File: src/rtl/multicycle_controller_if.sv
// Instruction/data memory handshake bundle between the controller and the memories.
interface multicycle_controller_if #(
  parameter int INST_W = 16
);
  logic [INST_W-1:0] inst;
  logic              imem_req;
  logic              imem_ack;
  logic              dmem_req;
  logic              dmem_ack;

  modport master (input inst, imem_ack, dmem_ack, output imem_req, dmem_req);
  modport slave  (output inst, imem_ack, dmem_ack, input imem_req, dmem_req);
endinterface

File: src/rtl/multicycle_controller.sv
// Multi-cycle CPU controller: latches the instruction and sequences FETCH/DECODE/EXEC/MEM/WB,
// pulsing the datapath strobes only in their phase, with memory timeout, halt and retire count.
module multicycle_controller #(
  parameter int INST_W   = 16,
  parameter int OP_W     = 4,
  parameter int ALU_OP_W = 4,
  parameter int TIMEOUT  = 255,
  parameter int CNT_W    = 16
) (
  input  logic                    clk,
  input  logic                    rst_n,
  multicycle_controller_if.master mem,
  input  logic                    br_mux,
  output logic [ALU_OP_W-1:0]     alu_op,
  output logic [1:0]              pc_sel,
  output logic [1:0]              wb_sel,
  output logic                    wb_demux_sel,
  output logic                    br_sel,
  output logic                    lr_en,
  output logic                    reg_en,
  output logic                    mem_en,
  output logic                    pc_en,
  output logic                    ir_en,
  output logic                    halted,
  output logic                    err,
  output logic [CNT_W-1:0]        retired
);
  localparam int WAIT_W = $clog2(TIMEOUT + 1);

  typedef enum logic [2:0] {
    S_FETCH, S_DECODE, S_EXEC, S_MEM, S_WB, S_HALT, S_ERROR
  } state_e;

  typedef enum logic [3:0] {
    K_NOP, K_ALU, K_ADDI, K_LD, K_ST, K_BR, K_JMP, K_JAL, K_RET, K_HALT
  } kind_e;

  state_e             r_state, w_next;
  kind_e              w_kind;
  logic [INST_W-1:0]  r_ir;
  logic [WAIT_W-1:0]  r_wait;
  logic [CNT_W-1:0]   r_retired;
  logic [OP_W-1:0]    w_op;
  logic [3:0]         w_op4;
  logic               w_timeout;
  logic               w_unused_ir;

  assign w_op        = r_ir[INST_W-1 -: OP_W];
  assign w_op4       = w_op[3:0];
  assign w_unused_ir = ^r_ir[INST_W-OP_W-1:0];
  assign w_timeout   = (r_wait == WAIT_W'(TIMEOUT - 1));
  assign retired     = r_retired;

  // Opcodes beyond the 4-bit map (wide OP_W) fall through to NOP.
  always_comb begin
    w_kind = K_NOP;
    if ((w_op >> 4) == '0) begin
      case (w_op4)
        4'h0:    w_kind = K_NOP;
        4'h8:    w_kind = K_ADDI;
        4'h9:    w_kind = K_LD;
        4'hA:    w_kind = K_ST;
        4'hB:    w_kind = K_BR;
        4'hC:    w_kind = K_JMP;
        4'hD:    w_kind = K_JAL;
        4'hE:    w_kind = K_RET;
        4'hF:    w_kind = K_HALT;
        default: w_kind = K_ALU;
      endcase
    end
  end

  // NOTE: async reset, and every register uses <= so all of them sample pre-edge values.
  always_ff @(posedge clk or negedge rst_n) begin
    if (!rst_n) begin
      r_state   <= S_FETCH;
      r_ir      <= '0;
      r_wait    <= '0;
      r_retired <= '0;
    end else begin
      r_state <= w_next;
      if (ir_en) r_ir <= mem.inst;
      if (w_next != r_state)                          r_wait <= '0;
      else if (r_state == S_FETCH || r_state == S_MEM) r_wait <= r_wait + WAIT_W'(1);
      if (pc_en) r_retired <= r_retired + CNT_W'(1);
    end
  end

  // NOTE: every output gets a default first, so no path through the case infers a latch.
  always_comb begin
    w_next       = r_state;
    mem.imem_req = 1'b0;
    mem.dmem_req = 1'b0;
    alu_op       = '0;
    pc_sel       = 2'd0;
    wb_sel       = 2'd0;
    wb_demux_sel = 1'b0;
    br_sel       = 1'b0;
    lr_en        = 1'b0;
    reg_en       = 1'b0;
    mem_en       = 1'b0;
    pc_en        = 1'b0;
    ir_en        = 1'b0;
    halted       = (r_state == S_HALT);
    err          = (r_state == S_ERROR);

    // Everything stays quiet while reset is held, even though the state already reads FETCH.
    if (rst_n) begin
      if (r_state inside {S_DECODE, S_EXEC, S_MEM, S_WB}) begin
        case (w_kind)
          K_ALU:        alu_op = ALU_OP_W'(w_op4);
          K_ADDI, K_ST: alu_op = ALU_OP_W'(1);
          K_LD: begin
            alu_op = ALU_OP_W'(1);
            wb_sel = 2'd1;
          end
          K_BR:  pc_sel = (r_state == S_EXEC && br_mux) ? 2'd1 : 2'd0;
          K_JMP: pc_sel = 2'd2;
          K_JAL: begin
            pc_sel       = 2'd2;
            wb_sel       = 2'd3;
            wb_demux_sel = 1'b1;
          end
          K_RET:   pc_sel = 2'd3;
          default: ;
        endcase
      end

      case (r_state)
        S_FETCH: begin
          mem.imem_req = 1'b1;
          if (mem.imem_ack) begin
            ir_en  = 1'b1;
            w_next = S_DECODE;
          end else if (w_timeout) begin
            w_next = S_ERROR;
          end
        end
        S_DECODE: w_next = S_EXEC;
        S_EXEC: begin
          case (w_kind)
            K_ALU, K_ADDI: w_next = S_WB;
            K_LD, K_ST:    w_next = S_MEM;
            K_HALT:        w_next = S_HALT;
            default: begin
              br_sel = (w_kind == K_BR) && br_mux;
              lr_en  = (w_kind == K_JAL);
              pc_en  = 1'b1;
              w_next = S_FETCH;
            end
          endcase
        end
        S_MEM: begin
          mem.dmem_req = 1'b1;
          mem_en       = (w_kind == K_ST);
          if (mem.dmem_ack) begin
            pc_en  = (w_kind == K_ST);
            w_next = (w_kind == K_ST) ? S_FETCH : S_WB;
          end else if (w_timeout) begin
            w_next = S_ERROR;
          end
        end
        S_WB: begin
          reg_en = 1'b1;
          pc_en  = 1'b1;
          w_next = S_FETCH;
        end
        default: ;
      endcase
    end
  end
endmodule

File: src/flat_wrapper.sv
// flat-port wrapper written by rule: the top's interface ports become plain ports
module multicycle_controller_flat 
#(
  parameter int INST_W   = 16,
  parameter int OP_W     = 4,
  parameter int ALU_OP_W = 4,
  parameter int TIMEOUT  = 255,
  parameter int CNT_W    = 16
)
  (clk, rst_n, br_mux, alu_op, pc_sel, wb_sel, wb_demux_sel, br_sel, lr_en, reg_en, mem_en, pc_en, ir_en, halted, err, retired, mem_inst, mem_imem_ack, mem_dmem_ack, mem_imem_req, mem_dmem_req);
  multicycle_controller_if #(.INST_W(INST_W)) mem_i ();
  input  logic clk;
  input  logic rst_n;
  input  logic br_mux;
  output logic [ALU_OP_W-1:0] alu_op;
  output logic [1:0] pc_sel;
  output logic [1:0] wb_sel;
  output logic wb_demux_sel;
  output logic br_sel;
  output logic lr_en;
  output logic reg_en;
  output logic mem_en;
  output logic pc_en;
  output logic ir_en;
  output logic halted;
  output logic err;
  output logic [CNT_W-1:0] retired;
  input wire logic [$bits(mem_i.inst)-1:0] mem_inst;
  input wire logic [$bits(mem_i.imem_ack)-1:0] mem_imem_ack;
  input wire logic [$bits(mem_i.dmem_ack)-1:0] mem_dmem_ack;
  output wire logic [$bits(mem_i.imem_req)-1:0] mem_imem_req;
  output wire logic [$bits(mem_i.dmem_req)-1:0] mem_dmem_req;
  assign mem_i.inst = mem_inst;
  assign mem_i.imem_ack = mem_imem_ack;
  assign mem_i.dmem_ack = mem_dmem_ack;
  assign mem_imem_req = mem_i.imem_req;
  assign mem_dmem_req = mem_i.dmem_req;
  multicycle_controller #(.INST_W(INST_W), .OP_W(OP_W), .ALU_OP_W(ALU_OP_W), .TIMEOUT(TIMEOUT), .CNT_W(CNT_W)) u_core (.clk(clk), .rst_n(rst_n), .mem(mem_i), .br_mux(br_mux), .alu_op(alu_op), .pc_sel(pc_sel), .wb_sel(wb_sel), .wb_demux_sel(wb_demux_sel), .br_sel(br_sel), .lr_en(lr_en), .reg_en(reg_en), .mem_en(mem_en), .pc_en(pc_en), .ir_en(ir_en), .halted(halted), .err(err), .retired(retired));
endmodule
File: config.mk
export PLATFORM = ihp-sg13g2
export DESIGN_NAME = multicycle_controller_flat
export DESIGN_NICKNAME = d
export VERILOG_FILES = /design/src/rtl/multicycle_controller_if.sv /design/src/rtl/multicycle_controller.sv /design/src/flat_wrapper.sv
export SDC_FILE = /design/constraint.sdc
export NUM_CORES = 1
export LEC_CHECK = 0
export BUFFER_PORTS_ARGS = -buffer_cell sg13g2_buf_2
export CAP_MARGIN = 20
export CORE_AREA = 20 20 129 89
export CTS_BUF_LIST = sg13g2_buf_2
export DETAILED_ROUTE_END_ITERATION = 8
export DIE_AREA = 0 0 149 109
export GPL_TIMING_DRIVEN = 0
export PLACE_DENSITY = 0.76
export SLEW_MARGIN = 20
export SYNTH_ARGS = -nofsm -noshare
export SYNTH_HDL_FRONTEND = slang
export SYNTH_SLANG_ARGS = --single-unit
File: constraint.sdc
create_clock -name clk -period 1.35 [get_ports clk]
set_clock_uncertainty 0.15 [all_clocks]
set_input_delay 0.135 -clock clk [delete_from_list [all_inputs] [get_ports clk]]
set_output_delay 0.135 -clock clk [all_outputs]
set_load 0.05 [all_outputs]
# == Yosys cells after proc, flatten, opt, wreduce, memory -nomap -nowiden ==
# Memory sizes are Yosys's and may differ from the RTL's.
# Cells that the tools add are included.
# totals
romBits,64
ff_bits,43
mem_count,1
elab_cells,78
# op_classes
mux,43
addsub,2
n_eq_ne,17
n_reduce_logical,11
# memory_table
memory,depth,word_bits,read_ports,rd_ports_with_merged_regs,wr,line_no,text
(no name shown),16,4,1,0,0,multicycle_controller.sv:58,case (w_op4)
# op_table
operator,n
two-way mux 1 bit,24
adder 16 x 1 -> 16 bit (second input constant),1
== test 4 x 3 -> 1 bit (second input constant),4
two-way mux 8 bit,2
two-way mux 3 bit,5
case mux 3 bit (5 select lines),1
== test 3 bit (second input constant),3
case mux 3 bit (3 select lines),1
adder 8 x 1 -> 8 bit (second input constant),1
== test 4 x 2 -> 1 bit (second input constant),2
== test 4 bit (second input constant),2
== test 8 bit (second input constant),1
two-way mux 2 bit,4
two-way mux 4 bit,2
case mux 4 bit (2 select lines),1
== test 3 x 2 -> 1 bit (second input constant),2
case mux 2 bit (3 select lines),1
OR reduction 2 bit,3
OR reduction 5 bit,1
== test 4 x 1 -> 1 bit (second input constant),1
case mux 2 bit (2 select lines),1
nonzero test 4 bit,1
== test 3 x 1 -> 1 bit (second input constant),1
logical NOT 3 bit,1
6 further kinds,7

# == Depth between registers and ports, before layout ==
# Gate-level depths: netlist of run 1.
# An unclocked memory read counts as a cell.
# depth
word_depth,8
mapped_depth,9

# == Worst setup path after synthesis of run 1 ==
# No wires, ideal clock.
# synth_timing
kind,register to output
from,register u_core.r_state[2]
to,output port wb_sel[1]
required_time_ps,1065
stages_incl_launch_ff,8
arrival_ps,1502
setup_slack_ps,-437
path_buffers,2
path_cell_list,dfrbpq_1 buf_4 inv_1 xnor2_1 nor2_1 nand2_1 nor3_1 buf_1
# synth_between
elab_chain_cells,4
elab_cells_between_ends,7
cone_classes,eq/ne: 4; mux: 2; reduce/logical: 1
# synth_rtl
element,line_no,text
"start, declared",multicycle_controller.sv:38,"state_e r_state, w_next;"
"start signal, assigned",multicycle_controller.sv:81,r_state <= w_next;
== test 3 x 1 -> 1 bit (tied with other cells),multicycle_controller.sv:109,"if (r_state inside {S_DECODE, S_EXEC, S_MEM, S_WB}) begin"
nonzero test 4 bit *,multicycle_controller.sv:109,
two-way mux 2 bit *,multicycle_controller.sv:109,
two-way mux 2 bit *,multicycle_controller.sv:108,if (rst_n) begin
"end, declared",flat_wrapper.sv:17,output logic [1:0] wb_sel;
# Every way passes the cells marked *; elsewhere a longest branch is shown, timed or not.

# == Worst setup path after layout of run 1 ==
# layout_timing
from,register u_core.r_state[0]
to,register u_core.r_retired[15] (netlist: u_core.retired[15])
# layout_between
elab_chain_cells,3
elab_cells_between_ends,5
cone_classes,eq/ne: 3; mux: 2
# layout_rtl
element,line_no,text
== test 3 bit or == test 3 x 2 -> 1 bit (tied branches),multicycle_controller.sv:129,case (r_state)
case mux 1 bit (3 select lines) *,multicycle_controller.sv:129,
two-way mux 1 bit *,multicycle_controller.sv:108,
"end signal, assigned",multicycle_controller.sv:85,if (pc_en) r_retired <= r_retired + CNT_W'(1);
"end, declared",multicycle_controller.sv:42,logic [CNT_W-1:0] r_retired;
# Marks and branches as above.
# A chain may end at the register's enable or synchronous reset.

==> results of run 1 <==
-- sequential cells by signal, indices dropped and copies added, names as in the netlist --
signal / flops
u_core.r_wait: 8
u_core.r_state: 3
u_core.retired: 16
u_core.r_ir: 4
-- layout make-up --
type	instances	area (um2)
clock buffer	15	136
fill	235	1540
inverter	10	78.0
clock inverter	1	5.44
buffer	8	149
tie	1	7.26
timing repair buffer	127	1650
sequential	31	1540
multi-input combinational	156	1860
-- synthesized netlist by cell type, drive strengths merged (5+ instances only) --
| cell | number | area share |
|---|---|---|
| o21ai | 10 | 0.027 |
| xor2 | 8 | 0.034 |
| nor3 | 6 | 0.016 |
| nor2b | 7 | 0.021 |
| nand2 | 12 | 0.026 |
| nand4 | 7 | 0.022 |
| mux2 | 5 | 0.027 |
| a221oi | 5 | 0.021 |
| dfrbpq | 31 | 0.45 |
| nor2 | 24 | 0.051 |
| nand3 | 13 | 0.035 |
| and2 | 9 | 0.024 |
| inv | 10 | 0.016 |
| nand2b | 7 | 0.019 |
| xnor2 | 19 | 0.081 |
| nor4 | 8 | 0.026 |
| buf | 13 | 0.047 |
-- report_power, final --
part	internal, mW	total [mW]	switching (mW)
combinational	1.36	2.84	1.48
sequential	1.54	1.70	0.160
clock	0.217	0.464	0.247
total	3.12	5.01	1.89
-- what timing repair did --
item                                   4_1_cts  5_1_grt
pin swaps                                   34       39
endpoints found under the hold margin        5        1
hold buffers                                 5        1
setup endpoints to repair                   43       48
setup buffers                               55       20
resized for setup                           96       38
-- per-stage QoR --
stage          hold slack, ns  instances
2_1_floorplan          0.0675        211
3_3_place_gp            0.121        253
3_5_place_dp            0.131        268
4_1_cts               0.00193        336
5_1_grt                0.0643        349
6_report               0.0871        349
-- worst max-delay path, cell delays in order (launching register included) --
cell	delay (ns)
sg13g2_dfrbpq_2	0.22
sg13g2_buf_8	0.09
sg13g2_buf_2	0.08
sg13g2_nand2_2	0.06
sg13g2_nor4_2	0.21
sg13g2_o21ai_1	0.13
sg13g2_o21ai_1	0.10
sg13g2_buf_2	0.17
sg13g2_nand4_1	0.23
sg13g2_xnor2_1	0.15
-- worst min path at each step --
| stage | startpoint | slack [ns] | cells past startpoint | to |
|---|---|---|---|---|
| final | mem_imem_ack | 0.09 | 4 | u_core.r_state[1]$_DFF_PN0_ |
| after global routing | mem_imem_ack | 0.06 | 4 | u_core.r_state[1]$_DFF_PN0_ |
| after CTS | mem_imem_ack | 0.002 | 4 | u_core.r_state[2]$_DFF_PN0_ |
| after detailed placement | u_core.retired[15]$_DFFE_PN0P_ | 0.13 | 1 | u_core.retired[15]$_DFFE_PN0P_ |
| after global placement | u_core.retired[15]$_DFFE_PN0P_ | 0.12 | 1 | u_core.retired[15]$_DFFE_PN0P_ |
| after floorplan | mem_dmem_ack | 0.07 | 1 | u_core.r_state[1]$_DFF_PN0_ |
-- cells in the final DEF (no fill, tap or decap), drive strengths merged, types with 8 or more instances in the layout --
cell type	instances
and2	9
nor4	8
dfrbpq	31
nor2	24
xnor2	19
inv	11
nand3	13
nand2	12
o21ai	10
buf	144
xor2	8
-- kinds of logic (layout without fill, tap and decap cells) --
group	after synthesis	after routing	share of synthesized area
compound gates	20	20	0.0632
xor+xnor	27	27	0.116
buf+inv	23	161	0.0632
flops	31	31	0.448
mux	5	5	0.0268
other cells	1	1	0.00214
simple gates	104	104	0.281
-- routing by layer --
layer,vias to the layer above,global-route usage
Metal5,-,0
Metal4,8,0.0129
Metal3,203,0.138
Metal2,1094,0.224
Metal1,1014,-
==> flow_results.org, run 1 <==
** CTS
- The tree is rooted in a sg13g2_buf_2.
- Counting every sink on the clock net gives 31.
- Bufs on Longest Clock Path :: 2
- TritonCTS clock tree :: done
- Clock tree synthesis inserted a total of 9 buffers.
- Clock-pin slew was measured on the worst setup and hold paths at 0.07 ns.
- Number of H-tree levels :: 3
- Clock latency on the worst-skew pair, taken at its later pin, is 0.26 ns.

** Pwr
- In this run the power density over the cells is 922 nW/um2.
- Overall power consumption after layout is estimated at 5.01 mW.
- VDD sags by at most 0.0161 V.
- In this run the static leakage power is 163 nW.

** Floorplan
- Die footprint :: 16200 um2
- Count of boundary I/O pins :: 56
- In this run the standard cell core region covers between 6000 and 7000 um2.
- Initial Util :: 0.486
- Across the placement rows, the number of tap cells is 0.
- The die is 109 um tall.
- After floorplanning, the core was divided into 17 placement rows.
- Measured along the x axis, the die boundary spans 149 um.

** GRT
- In the global route stage, overall resource usage came out at 0.0911.
- Global routing finished with a remaining overflow of 0.
- Maximum number of pins on one net before global-route repair :: 9
- Antenna violations before repair :: 0
- Number of global-route vias before repair :: 2287
- The first global-routing pass estimated 16200 um of wire.

** Synthesis
- After synthesis, the netlist uses 31 different library cells.
- In the synthesized netlist the dominant register cell turns out to be sg13g2_dfrbpq_1.
- For this run, the number of Yosys warnings is 1.
- Of the synthesized area, sequential elements account for 0.448.
- Synthesized net count :: 232
- Synthesized netlist cell count :: about 210
- Dividing the synthesized area by the synthesized cell count gives 16.1 um2.
- Number of storage elements in the synthesis netlist :: 31
- The synthesized netlist occupies a cell area of 3390 um2.

** Finish
- 0 antenna diodes ended up in the layout.
- The area growth from synthesis to layout is 60.1%.
- The net count of the finished layout is about 370.
- Once layout is done, the placed cells without fillers occupy roughly 5400 um2.
- Post-layout util :: 0.779
- Of the cells placed in the final design, the portion with a size suffix greater than 1 is 0.427.

** Route
- Routed wire length on Metal3 :: 4740 um
- Routed length on Metal4 :: 1270 um
- The routed layout has ~2300 vias.
- Dividing the detail-routed wire length by the instance count gives approximately 33 um.
- Routed length on Metal2 :: 5550 um
- Signal routing reaches up to Metal5.
- Iteration-0 DRC Markers :: 325
- DRC viols :: 0
- For this block, the routed nets add up to 11600 um of wire.
- Via density :: 6.64
- The first detailed-routing pass ran for 4 iterations.
- Number of routed nets with antenna violations :: 0

** Setup path
- Reg2reg end :: u_core.retired[15]$_DFFE_PN0P_
- R2R setup slack :: -0.37 ns
- By startpoint and endpoint, the worst setup path is classified as reg2reg.
- Beginning of the worst register-to-register path :: u_core.r_state[0]$_DFF_PN0_
- Measured in cells, the most critical reg-to-reg path has a length of 9.
- In this run the worst path has a maximum fanout of 6.
- Category of the worst setup path launch point :: register
- Tracing the worst setup path back leads to its startpoint at u_core.r_state[0]$_DFF_PN0_.
- For the worst setup path, the data required time is 1.34 ns.
- Endpoint type of the worst setup path :: register
- Critical Path Sink :: u_core.retired[15]$_DFFE_PN0P_
- Data arrives at the worst endpoint at 1.72 ns.

** Outcome
- The flow ran to the end, but the final reports show violations.
- The checks that failed: negative setup slack.

** Timing
- For the finished layout, the period the worst path requires is 1.72 ns.
- Final worst path period share :: 1.28
- Worst-Margin Slew :: 0.279 ns
- Maximum clock frequency :: 580 MHz
- After layout, the worst setup slack is -0.375 ns.
- Max-Slew Margin vs Limit :: 0.889
- RSZ-0062 raised after global routing :: yes
- Setup violations remaining at the end of the flow were counted as 44.
- For the final routed database, the setup TNS stands at -9.29 ns.
- The max-fanout violation count came to 0.
- Number of max-slew violations in the final report :: 0
- The number of hold violations in the final report came to 0.

** Place
- Cell area after placement :: around 4000 um2
- At the end of routability-driven placement, the weighted congestion stood at slightly above 0.5.
- Number of buffers inserted by port buffering :: 42
- After legalization and detailed placement, the total HPWL measured around 5600 um.
- At the placement stage, the worst setup path has a slack of -0.860 ns.

** Flow run
- Max-cap viol count :: 0

** Min path
- The worst hold path belongs to the class in2reg.
(Power assumes the default switching activity.)
==> inputs of run 2 (changes only) <==
--- a/config.mk
+++ b/config.mk
@@ -17,3 +17,4 @@
 export SYNTH_ARGS = -nofsm -noshare
 export SYNTH_HDL_FRONTEND = slang
 export SYNTH_SLANG_ARGS = --single-unit
+export TNS_END_PERCENT = 30
==> flow_results.org, run 2 (synthesis results as in run 1) <==
** Place
- The final estimated routing congestion in global placement is 0.507 (about the same).
- Pre-CTS setup slack :: -0.756 ns (was -0.860 ns)
- The final HPWL from detailed placement is 5730 um (was 5610 um).
- The number of port buffers came to 42 (unchanged).

** Route
- The remaining antenna violation count was 0 (unchanged).
- The detailed-route DRC error count was 0 (unchanged).
- Detailed-route wire length :: 9240 um (was 11600 um)
- Post-DR wirelength/cell :: 28.2 um (was 33.2 um)
- The total via count after detailed routing is 2053 (was 2319).
- Iteration-0 DRC Markers :: 249 (was 325)
- Via density :: 6.26 (was 6.64)
- Routed wire length on Metal3 :: 3990 um (was 4740 um)
- Routed length on Metal4 :: 711 um (was 1270 um)
- TritonRoute pass-1 iters :: 4 (unchanged)
- The Metal2 wire length is 4490 um (was 5550 um).

** Pwr
- Areal power density over the cells :: 911 nW/um2 (was 922 nW/um2)
- Register share of total power :: 0.365 (was 0.339)
- Switching portion of total power :: 0.364 (was 0.377)
- The switching power of the nets was 1.67 mW (was 1.89 mW).
- The proportion of power drawn by combinational gates came to 0.539 (was 0.568).
- The clock share of power is 0.095 (was 0.093).
- The leakage power was 176 nW (was 163 nW).
- The worst supply voltage drop on vdd was 0.0133 V (was 0.0161 V).
- Cell-internal power :: 2.92 mW (was 3.12 mW)

** Finish
- The final-layout fill cell count came to 280 (was 235).
- Commonest non-fill, non-tap cell in the layout :: sg13g2_buf_2 (unchanged)
- Commonest cells after routing, fill and taps aside :: sg13g2_buf_2 (54), sg13g2_buf_1 (37), sg13g2_buf_8 (25), sg13g2_dfrbpq_1 (21), sg13g2_xnor2_1 (19) (was sg13g2_buf_2 (55), sg13g2_buf_1 (51), sg13g2_buf_8 (29), sg13g2_dfrbpq_1 (21), sg13g2_xnor2_1 (19))
- The number of nets in the layout came to 344 (was 365).
- Max FFs per register :: 16 (unchanged)
- The antenna diode count was 0 (unchanged).
- The share of layout cells above drive strength 1 came to 0.412 (was 0.427).
- Area grow syn2layout :: 48.5% (was 60.1%)

** Setup path
- Crit path max-delay cell type :: sg13g2_dfrbpq_2 (was sg13g2_nand4_1)
- Startpoint-to-endpoint class of the critical path :: reg2reg (unchanged)
- Required arrival time at the worst endpoint :: 1.33 ns (was 1.34 ns)
- The largest fanout on the critical path was 8 (was 6).
- The type of origin of the critical path was a register (unchanged).
- The family of cells with the greatest summed delay on the critical path was buffers and inverters (was simple AND/OR/NAND/NOR gates).
- Endpoint type of the worst setup path :: register (unchanged)
- WP buf/inv :: 6 (was 3)
- Crit-path cells: buf_8, buf_1, buf_2, nand2_2, nor4_2, o21ai_1, o21ai_1, buf_2, buf_8, buf_16, nand4_1, xnor2_1 (was buf_8, buf_2, nand2_2, nor4_2, o21ai_1, o21ai_1, buf_2, nand4_1, xnor2_1).
- The arrival time of data at the critical path endpoint is 1.62 ns (was 1.72 ns).
- Max stage delay on crit path :: 0.21 ns (was 0.23 ns)

** GRT
- The maximum number of pins on one net before global-route repair came to 9 (unchanged).
- The number of global-route vias before repair is 1999 (was 2287).
- Wire length of the first global-routing pass :: 13400 um (was 16200 um)
- The initial antenna violation count is 0 (unchanged).
- Gr usage total :: 0.0744 (was 0.0911)
- Total overflow reported by the global router :: 0 (unchanged)

** Timing
- The max-fanout violation count came to 0 (unchanged).
- The final critical path time including I/O delays and setup came to 1.64 ns (was 1.72 ns).
- Worst-Margin Slew :: 0.233 ns (was 0.279 ns)
- The final critical-path setup slack came to -0.287 ns (was -0.375 ns).
- Final worst hold slack :: 0.0342 ns (was 0.0871 ns)
- Final worst path period share :: 1.21 (was 1.28)
- The headroom to the max-slew limit is 0.907 (was 0.889).
- The count of final max-slew check failures is 0 (unchanged).
- Number of hold violations in the final report :: 0 (unchanged)
- Final setup violation count :: 40 (was 44)
- The peak clock frequency supported by timing was 611 MHz (was 580 MHz).
- RSZ-0062 raised after global routing :: yes (unchanged)

** Flow run
- The number of maximum-capacitance violations is 0 (unchanged).

** Outcome
- Run status: finished with violations (unchanged).
- Violations in the final reports :: negative setup slack (unchanged)

** Floorplan
- Core Area :: 6970 um2 (unchanged)
- Number of cell rows :: 17 (unchanged)
- Die footprint :: 16200 um2 (unchanged)
- Count of boundary I/O pins :: 56 (unchanged)
- Initial Util :: 0.486 (unchanged)
- The vertical die dimension is 109 um (unchanged).
- Die Wd :: 149 um (unchanged)
- Total number of tap cells :: 0 (unchanged)

** CTS
- The CTS tree is done (unchanged).
- The CTS clock-pin slew for the worst setup and hold paths was 0.06 ns (was 0.07 ns).
- Number of H-tree levels :: 3 (unchanged)
- The clock buffer count from CTS is 9 (unchanged).
- The source-to-sink clock delay at the later pin of the worst-skew pair was 0.24 ns (was 0.26 ns).
- Bufs on Longest Clock Path :: 2 (unchanged)
- Clk root buf :: sg13g2_buf_2 (unchanged)
- The clock sink total is 31 (unchanged).

** Min path
- The worst hold path class is in2reg (unchanged).
-- run 2: through the flow --
stage	util	instances	total power, mW	area (um2)	TNS [ns]
final	0.722	328	4.59	5030	-7.78
after global routing	0.722	328	4.77	5030	-10.79
after CTS	0.685	312	4.22	4780	-3.67
after detailed placement	0.569	269	3.32	3970	-13.47
after global placement	0.553	253	3.23	3850	-16.86
after floorplan	-	211	2.88	3470	-1.87
-- run 2: path summary, 6_finish.rpt --
kind	from	end	slack, ns	depth (start not counted)
setup / recovery	u_core.r_state[1]$_DFF_PN0_	u_core.retired[15]$_DFFE_PN0P_	-0.29	12
hold / removal	mem_imem_ack	u_core.r_state[2]$_DFF_PN0_	0.03	4
setup reg to reg	u_core.r_state[1]$_DFF_PN0_	u_core.retired[15]$_DFFE_PN0P_	-0.29	12
hold reg to reg	u_core.retired[15]$_DFFE_PN0P_	u_core.retired[15]$_DFFE_PN0P_	0.14	1
max in group asynchronous	rst_n	u_core.retired[13]$_DFFE_PN0P_	0.44	4
min in group asynchronous	rst_n	u_core.retired[2]$_DFFE_PN0P_	0.19	3
-- run 2: power by group through the flow --
stage | sequential, mW | combinational, mW | clock (mW)
after global placement | 1.66 | 1.57 | 0
after floorplan | 1.75 | 1.13 | 0
final | 1.67 | 2.47 | 0.438
after CTS | 1.67 | 2.11 | 0.439
after global routing | 1.69 | 2.60 | 0.478
after detailed placement | 1.66 | 1.66 | 0
-- run 2: final cells by class --
type / count / area (um2) / area share
tie: 1 / 7.26 / 0.00144
buffer: 9 / 158 / 0.0314
sequential: 31 / 1540 / 0.305
clock inverter: 1 / 5.44 / 0.00108
timing repair buffer: 105 / 1310 / 0.261
inverter: 10 / 63.5 / 0.0126
clock buffer: 15 / 136 / 0.0270
multi-input combinational: 156 / 1810 / 0.360
-- run 2: tightest hold or removal path, stage by stage --
cell and delay, ns:
sg13g2_buf_2 0.09, sg13g2_nor4_1 0.06, sg13g2_nor2_1 0.05, sg13g2_a22oi_1 0.05
-- run 2: per-layer routing --
layer / global-route usage / share of wire / vias to the layer above
Metal4: 0.00168 / 0.077 / 6
Metal2: 0.182 / 0.49 / 934
Metal3: 0.120 / 0.43 / 134
Metal1: - / - / 979
Metal5: 0 / 0.0057 / -
-- run 2: repair_timing --
item,in CTS,in global routing
gates resized for setup,80,27
setup endpoints to repair,43,46
pin swaps,26,24
hold endpoints to repair,5,0
setup buffers,26,17
hold buffers,5,0
==> inputs of run 3 (changes only) <==
==> config.mk (replaced) <==
export PLATFORM = ihp-sg13g2
export DESIGN_NAME = multicycle_controller_flat
export DESIGN_NICKNAME = d
export VERILOG_FILES = /design/src/rtl/multicycle_controller_if.sv /design/src/rtl/multicycle_controller.sv /design/src/flat_wrapper.sv
export SDC_FILE = /design/constraint.sdc
export NUM_CORES = 1
export LEC_CHECK = 0
export CAP_MARGIN = 20
export CORE_AREA = 20 20 97 100
export CTS_BUF_LIST = sg13g2_buf_2
export DETAILED_ROUTE_END_ITERATION = 8
export DIE_AREA = 0 0 117 120
export DONT_BUFFER_PORTS = 1
export GPL_TIMING_DRIVEN = 0
export PLACE_DENSITY = 0.75
export SLEW_MARGIN = 20
export SYNTH_ARGS = -nofsm -noshare
export SYNTH_HDL_FRONTEND = slang
export SYNTH_SLANG_ARGS = --single-unit
==> constraint.sdc (replaced) <==
create_clock -name clk -period 1.89 [get_ports clk]
set_clock_uncertainty 0.15 [all_clocks]
set_input_delay 0.189 -clock clk [delete_from_list [all_inputs] [get_ports clk]]
set_output_delay 0.189 -clock clk [all_outputs]
set_load 0.05 [all_outputs]
==> flow_results.org, run 3 (synthesis results as in run 1) <==
** Outcome
- Run status: complete, no violations (was finished with violations).

** Setup path
- The family of cells with the greatest summed delay on the critical path was simple AND/OR/NAND/NOR gates (was buffers and inverters).
- WP buf/inv :: 3 (was 6)
- CP max FO :: 8 (unchanged)
- Critical path data arrival time :: 1.52 ns (was 1.62 ns)
- Startpoint-to-endpoint class of the critical path :: reg2out (was reg2reg)
- Required arrival time at the worst endpoint :: 1.55 ns (was 1.33 ns)
- The type of origin of the critical path was a register (unchanged).
- Crit-path cells :: buf_8, buf_16, nor2_2, xnor2_1, nor2_2, nand2_2, nor3_2, buf_8 (was buf_8, buf_1, buf_2, nand2_2, nor4_2, o21ai_1, o21ai_1, buf_2, buf_8, buf_16, nand4_1, xnor2_1)
- Critical path origin :: u_core.r_state[1]$_DFF_PN0_ (unchanged)
- The standard cell with the maximum stage delay on the critical path was sg13g2_nor3_2 (was sg13g2_dfrbpq_2).
- Beginning of the worst register-to-register path :: u_core.r_ir[15]$_DFFE_PN0P_ (was u_core.r_state[1]$_DFF_PN0_)
- Max stage delay on crit path :: 0.36 ns (was 0.21 ns)
- Endpoint type of the worst setup path :: output port (was register)

** Timing
- The number of setup violations in the final report came to 0 (was 40).
- Maximum clock frequency :: between 500 and 600 MHz
- Max-Slew Margin vs Limit :: 0.722 (was 0.907)
- After layout, the minimum clock period comes to 1.86 ns.
- The number of hold violations in the final report came to 0 (unchanged).
- RSZ-0062 raised after global routing: yes (unchanged).
- The minimum hold slack was 0.0474 ns (was 0.0342 ns).
- Final worst path period share :: 0.983
- Max-fanout violation count :: 0 (unchanged)
- The count of final max-slew check failures is 0 (unchanged).
- The actual transition at the worst max-transition pin was 0.696 ns (was 0.233 ns).

** CTS
- Worst-skew pair later-pin latency :: 0.23 ns (was 0.24 ns)
- Clk root buf :: sg13g2_buf_2 (unchanged)
- The buffer levels on the longest clock path came to 2 (unchanged).
- Number of CTS-inserted buffers :: 9 (unchanged)
- The CTS clock-pin slew for the worst setup and hold paths is 0.05 ns (was 0.06 ns).
- The number of H-tree levels is 3 (unchanged).
- The clock sink total is 31 (unchanged).
- The CTS tree was done (unchanged).

** GRT
- The global router's overall resource usage came to 0.0705 (was 0.0744).
- The initial antenna violation count was 0 (unchanged).
- Number of global-route vias before repair :: 1586 (was 1999)
- The first-pass GRT wire length was 10700 um (was 13400 um).
- The aggregate global routing overflow is 0 (unchanged).
- The maximum number of pins on one net before global-route repair is 32 (was 9).

** Floorplan
- The full die area came to 14000 um2 (was 16200 um2).
- Core Area :: 5810 um2 (was 6970 um2)
- The I/O pin count is 56 (unchanged).
- The vertical die dimension came to 120 um (was 109 um).
- Die Wd :: 117 um (was 149 um)
- The standard-cell row count came to 20 (was 17).
- The starting utilization of the core area came to 0.584 (was 0.486).
- Total number of tap cells :: 0 (unchanged)

** Place
- Number of buffers inserted by port buffering :: 0 (was 42)
- Cell count after placement :: 220 (was 269)
- RD Place Congestion :: 0.548 (was 0.507)
- The final HPWL from detailed placement was 4950 um (was 5730 um).

** Route
- Via density :: 6.58 (was 6.26)
- The DRC marker count from the first detailed-route iteration was 228 (was 249).
- The total wire length came to 7330 um (was 9240 um).
- The total via count after detailed routing is 1658 (was 2053).
- The count of TritonRoute iterations in the first routing pass is 4 (unchanged).
- The remaining antenna violation count came to 0 (unchanged).
- Post-DR wirelength/cell :: 29.1 um (was 28.2 um)
- The detailed-route DRC error count is 0 (unchanged).

** Min path
- The hold path startpoint was mem_imem_ack (unchanged).
- HP Class :: in2reg (unchanged)

** Finish
- The final-layout fill cell count came to 273 (was 280).
- The share of layout cells above drive strength 1 was 0.194 (was 0.412).
- The number of nets in the layout came to 274 (was 344).
- The antenna diode count is 0 (unchanged).
- Commonest cells after routing, fill and taps aside :: sg13g2_dfrbpq_1 (29), sg13g2_buf_1 (22), sg13g2_nor2_1 (21), sg13g2_xnor2_1 (19) (was sg13g2_buf_2 (54), sg13g2_buf_1 (37), sg13g2_buf_8 (25), sg13g2_dfrbpq_1 (21), sg13g2_xnor2_1 (19))
- The end-of-flow core utilization was 0.688 (was 0.722).
- Final standard cell count with taps included and fillers excluded :: 252 (was 328)
- The relative area change from synthesis to final layout is 17.9% (was 48.5%).
- Max FFs per register :: 16 (unchanged)
- Commonest non-fill, non-tap cell in the layout :: sg13g2_dfrbpq_1 (was sg13g2_buf_2)

** Pwr
- The power density over the cells came to 668 nW/um2 (was 911 nW/um2).
- The worst supply voltage drop on vdd was 0.00797 V (was 0.0133 V).
- The leakage power is 140 nW (was 176 nW).

** Flow run
- Max-cap viol count :: 0 (unchanged)
[run 3: report_power, final]
part | switching [mW] | total, mW | internal, mW
Combinational | 0.689 | 1.19 | 0.497
Sequential | 0.164 | 1.25 | 1.09
Clock | 0.136 | 0.231 | 0.0945
Total | 0.989 | 2.67 | 1.68
[run 3: worst paths after layout]
| check | slack (ns) | to | depth (start not counted) |
|---|---|---|---|
| worst max-delay path | 0.03 | wb_sel[1] | 8 |
| worst min-delay path | 0.05 | u_core.r_state[1]$_DFF_PN0_ | 3 |
| worst max register to register | 0.07 | u_core.retired[2]$_DFFE_PN0P_ | 8 |
| worst min register to register | 0.19 | u_core.r_wait[0]$_DFFE_PN0P_ | 2 |
| max in group asynchronous | 0.77 | u_core.retired[12]$_DFFE_PN0P_ | 3 |
| min in group asynchronous | 0.52 | u_core.r_ir[15]$_DFFE_PN0P_ | 2 |
[run 3: worst reg2reg max path, delay by kind of cell (launching register included)]
family	cells	stage delay, ns
DFF	1	0.20
AOI/OAI and AO/OA	3	0.71
buffers and inverters	2	0.20
xor gates and xnor gates	1	0.12
and+or+nand+nor	2	0.29
[run 3: layout make-up]
cell class	instances	area, um2	area share
multi-input combinational	156	1760	0.441
sequential	31	1520	0.381
timing repair buffer	31	379	0.0949
buffer	13	176	0.0441
clock buffer	9	81.6	0.0204
inverter	10	61.7	0.0154
tie	1	7.26	0.00182
clock inverter	1	5.44	0.00136
[run 3: through the flow]
step	setup WS (ns)	area [um2]	power [mW]	setup TNS (ns)
final	0.0329	4000	2.67	0
after global routing	-0.0366	4000	2.79	-0.0366
after CTS	-0.102	3810	2.50	-0.839
after detailed placement	-0.323	3450	2.18	-2.09
after global placement	-0.103	3390	2.12	-0.103
after floorplan	0.0491	3390	1.98	0
[run 3: layer usage]
| metal | vias up | share of wire | wire length [um] | GRT usage |
|---|---|---|---|---|
| Metal3 | 90 | 0.43 | 3150 | 0.105 |
| Metal5 | - | 0 | 0 | 0 |
| Metal4 | 0 | 0.067 | 492 | 0.00313 |
| Metal2 | 745 | 0.50 | 3680 | 0.185 |
| Metal1 | 823 | - | - | - |
[run 3: what timing repair did]
item                       CTS  global route
setup buffers                7             3
gates resized for setup     18            24
setup endpoints to repair   28            25
hold buffers                 7             0
hold endpoints to repair    37             0
cloned                       0             0
pin swaps                    5            11
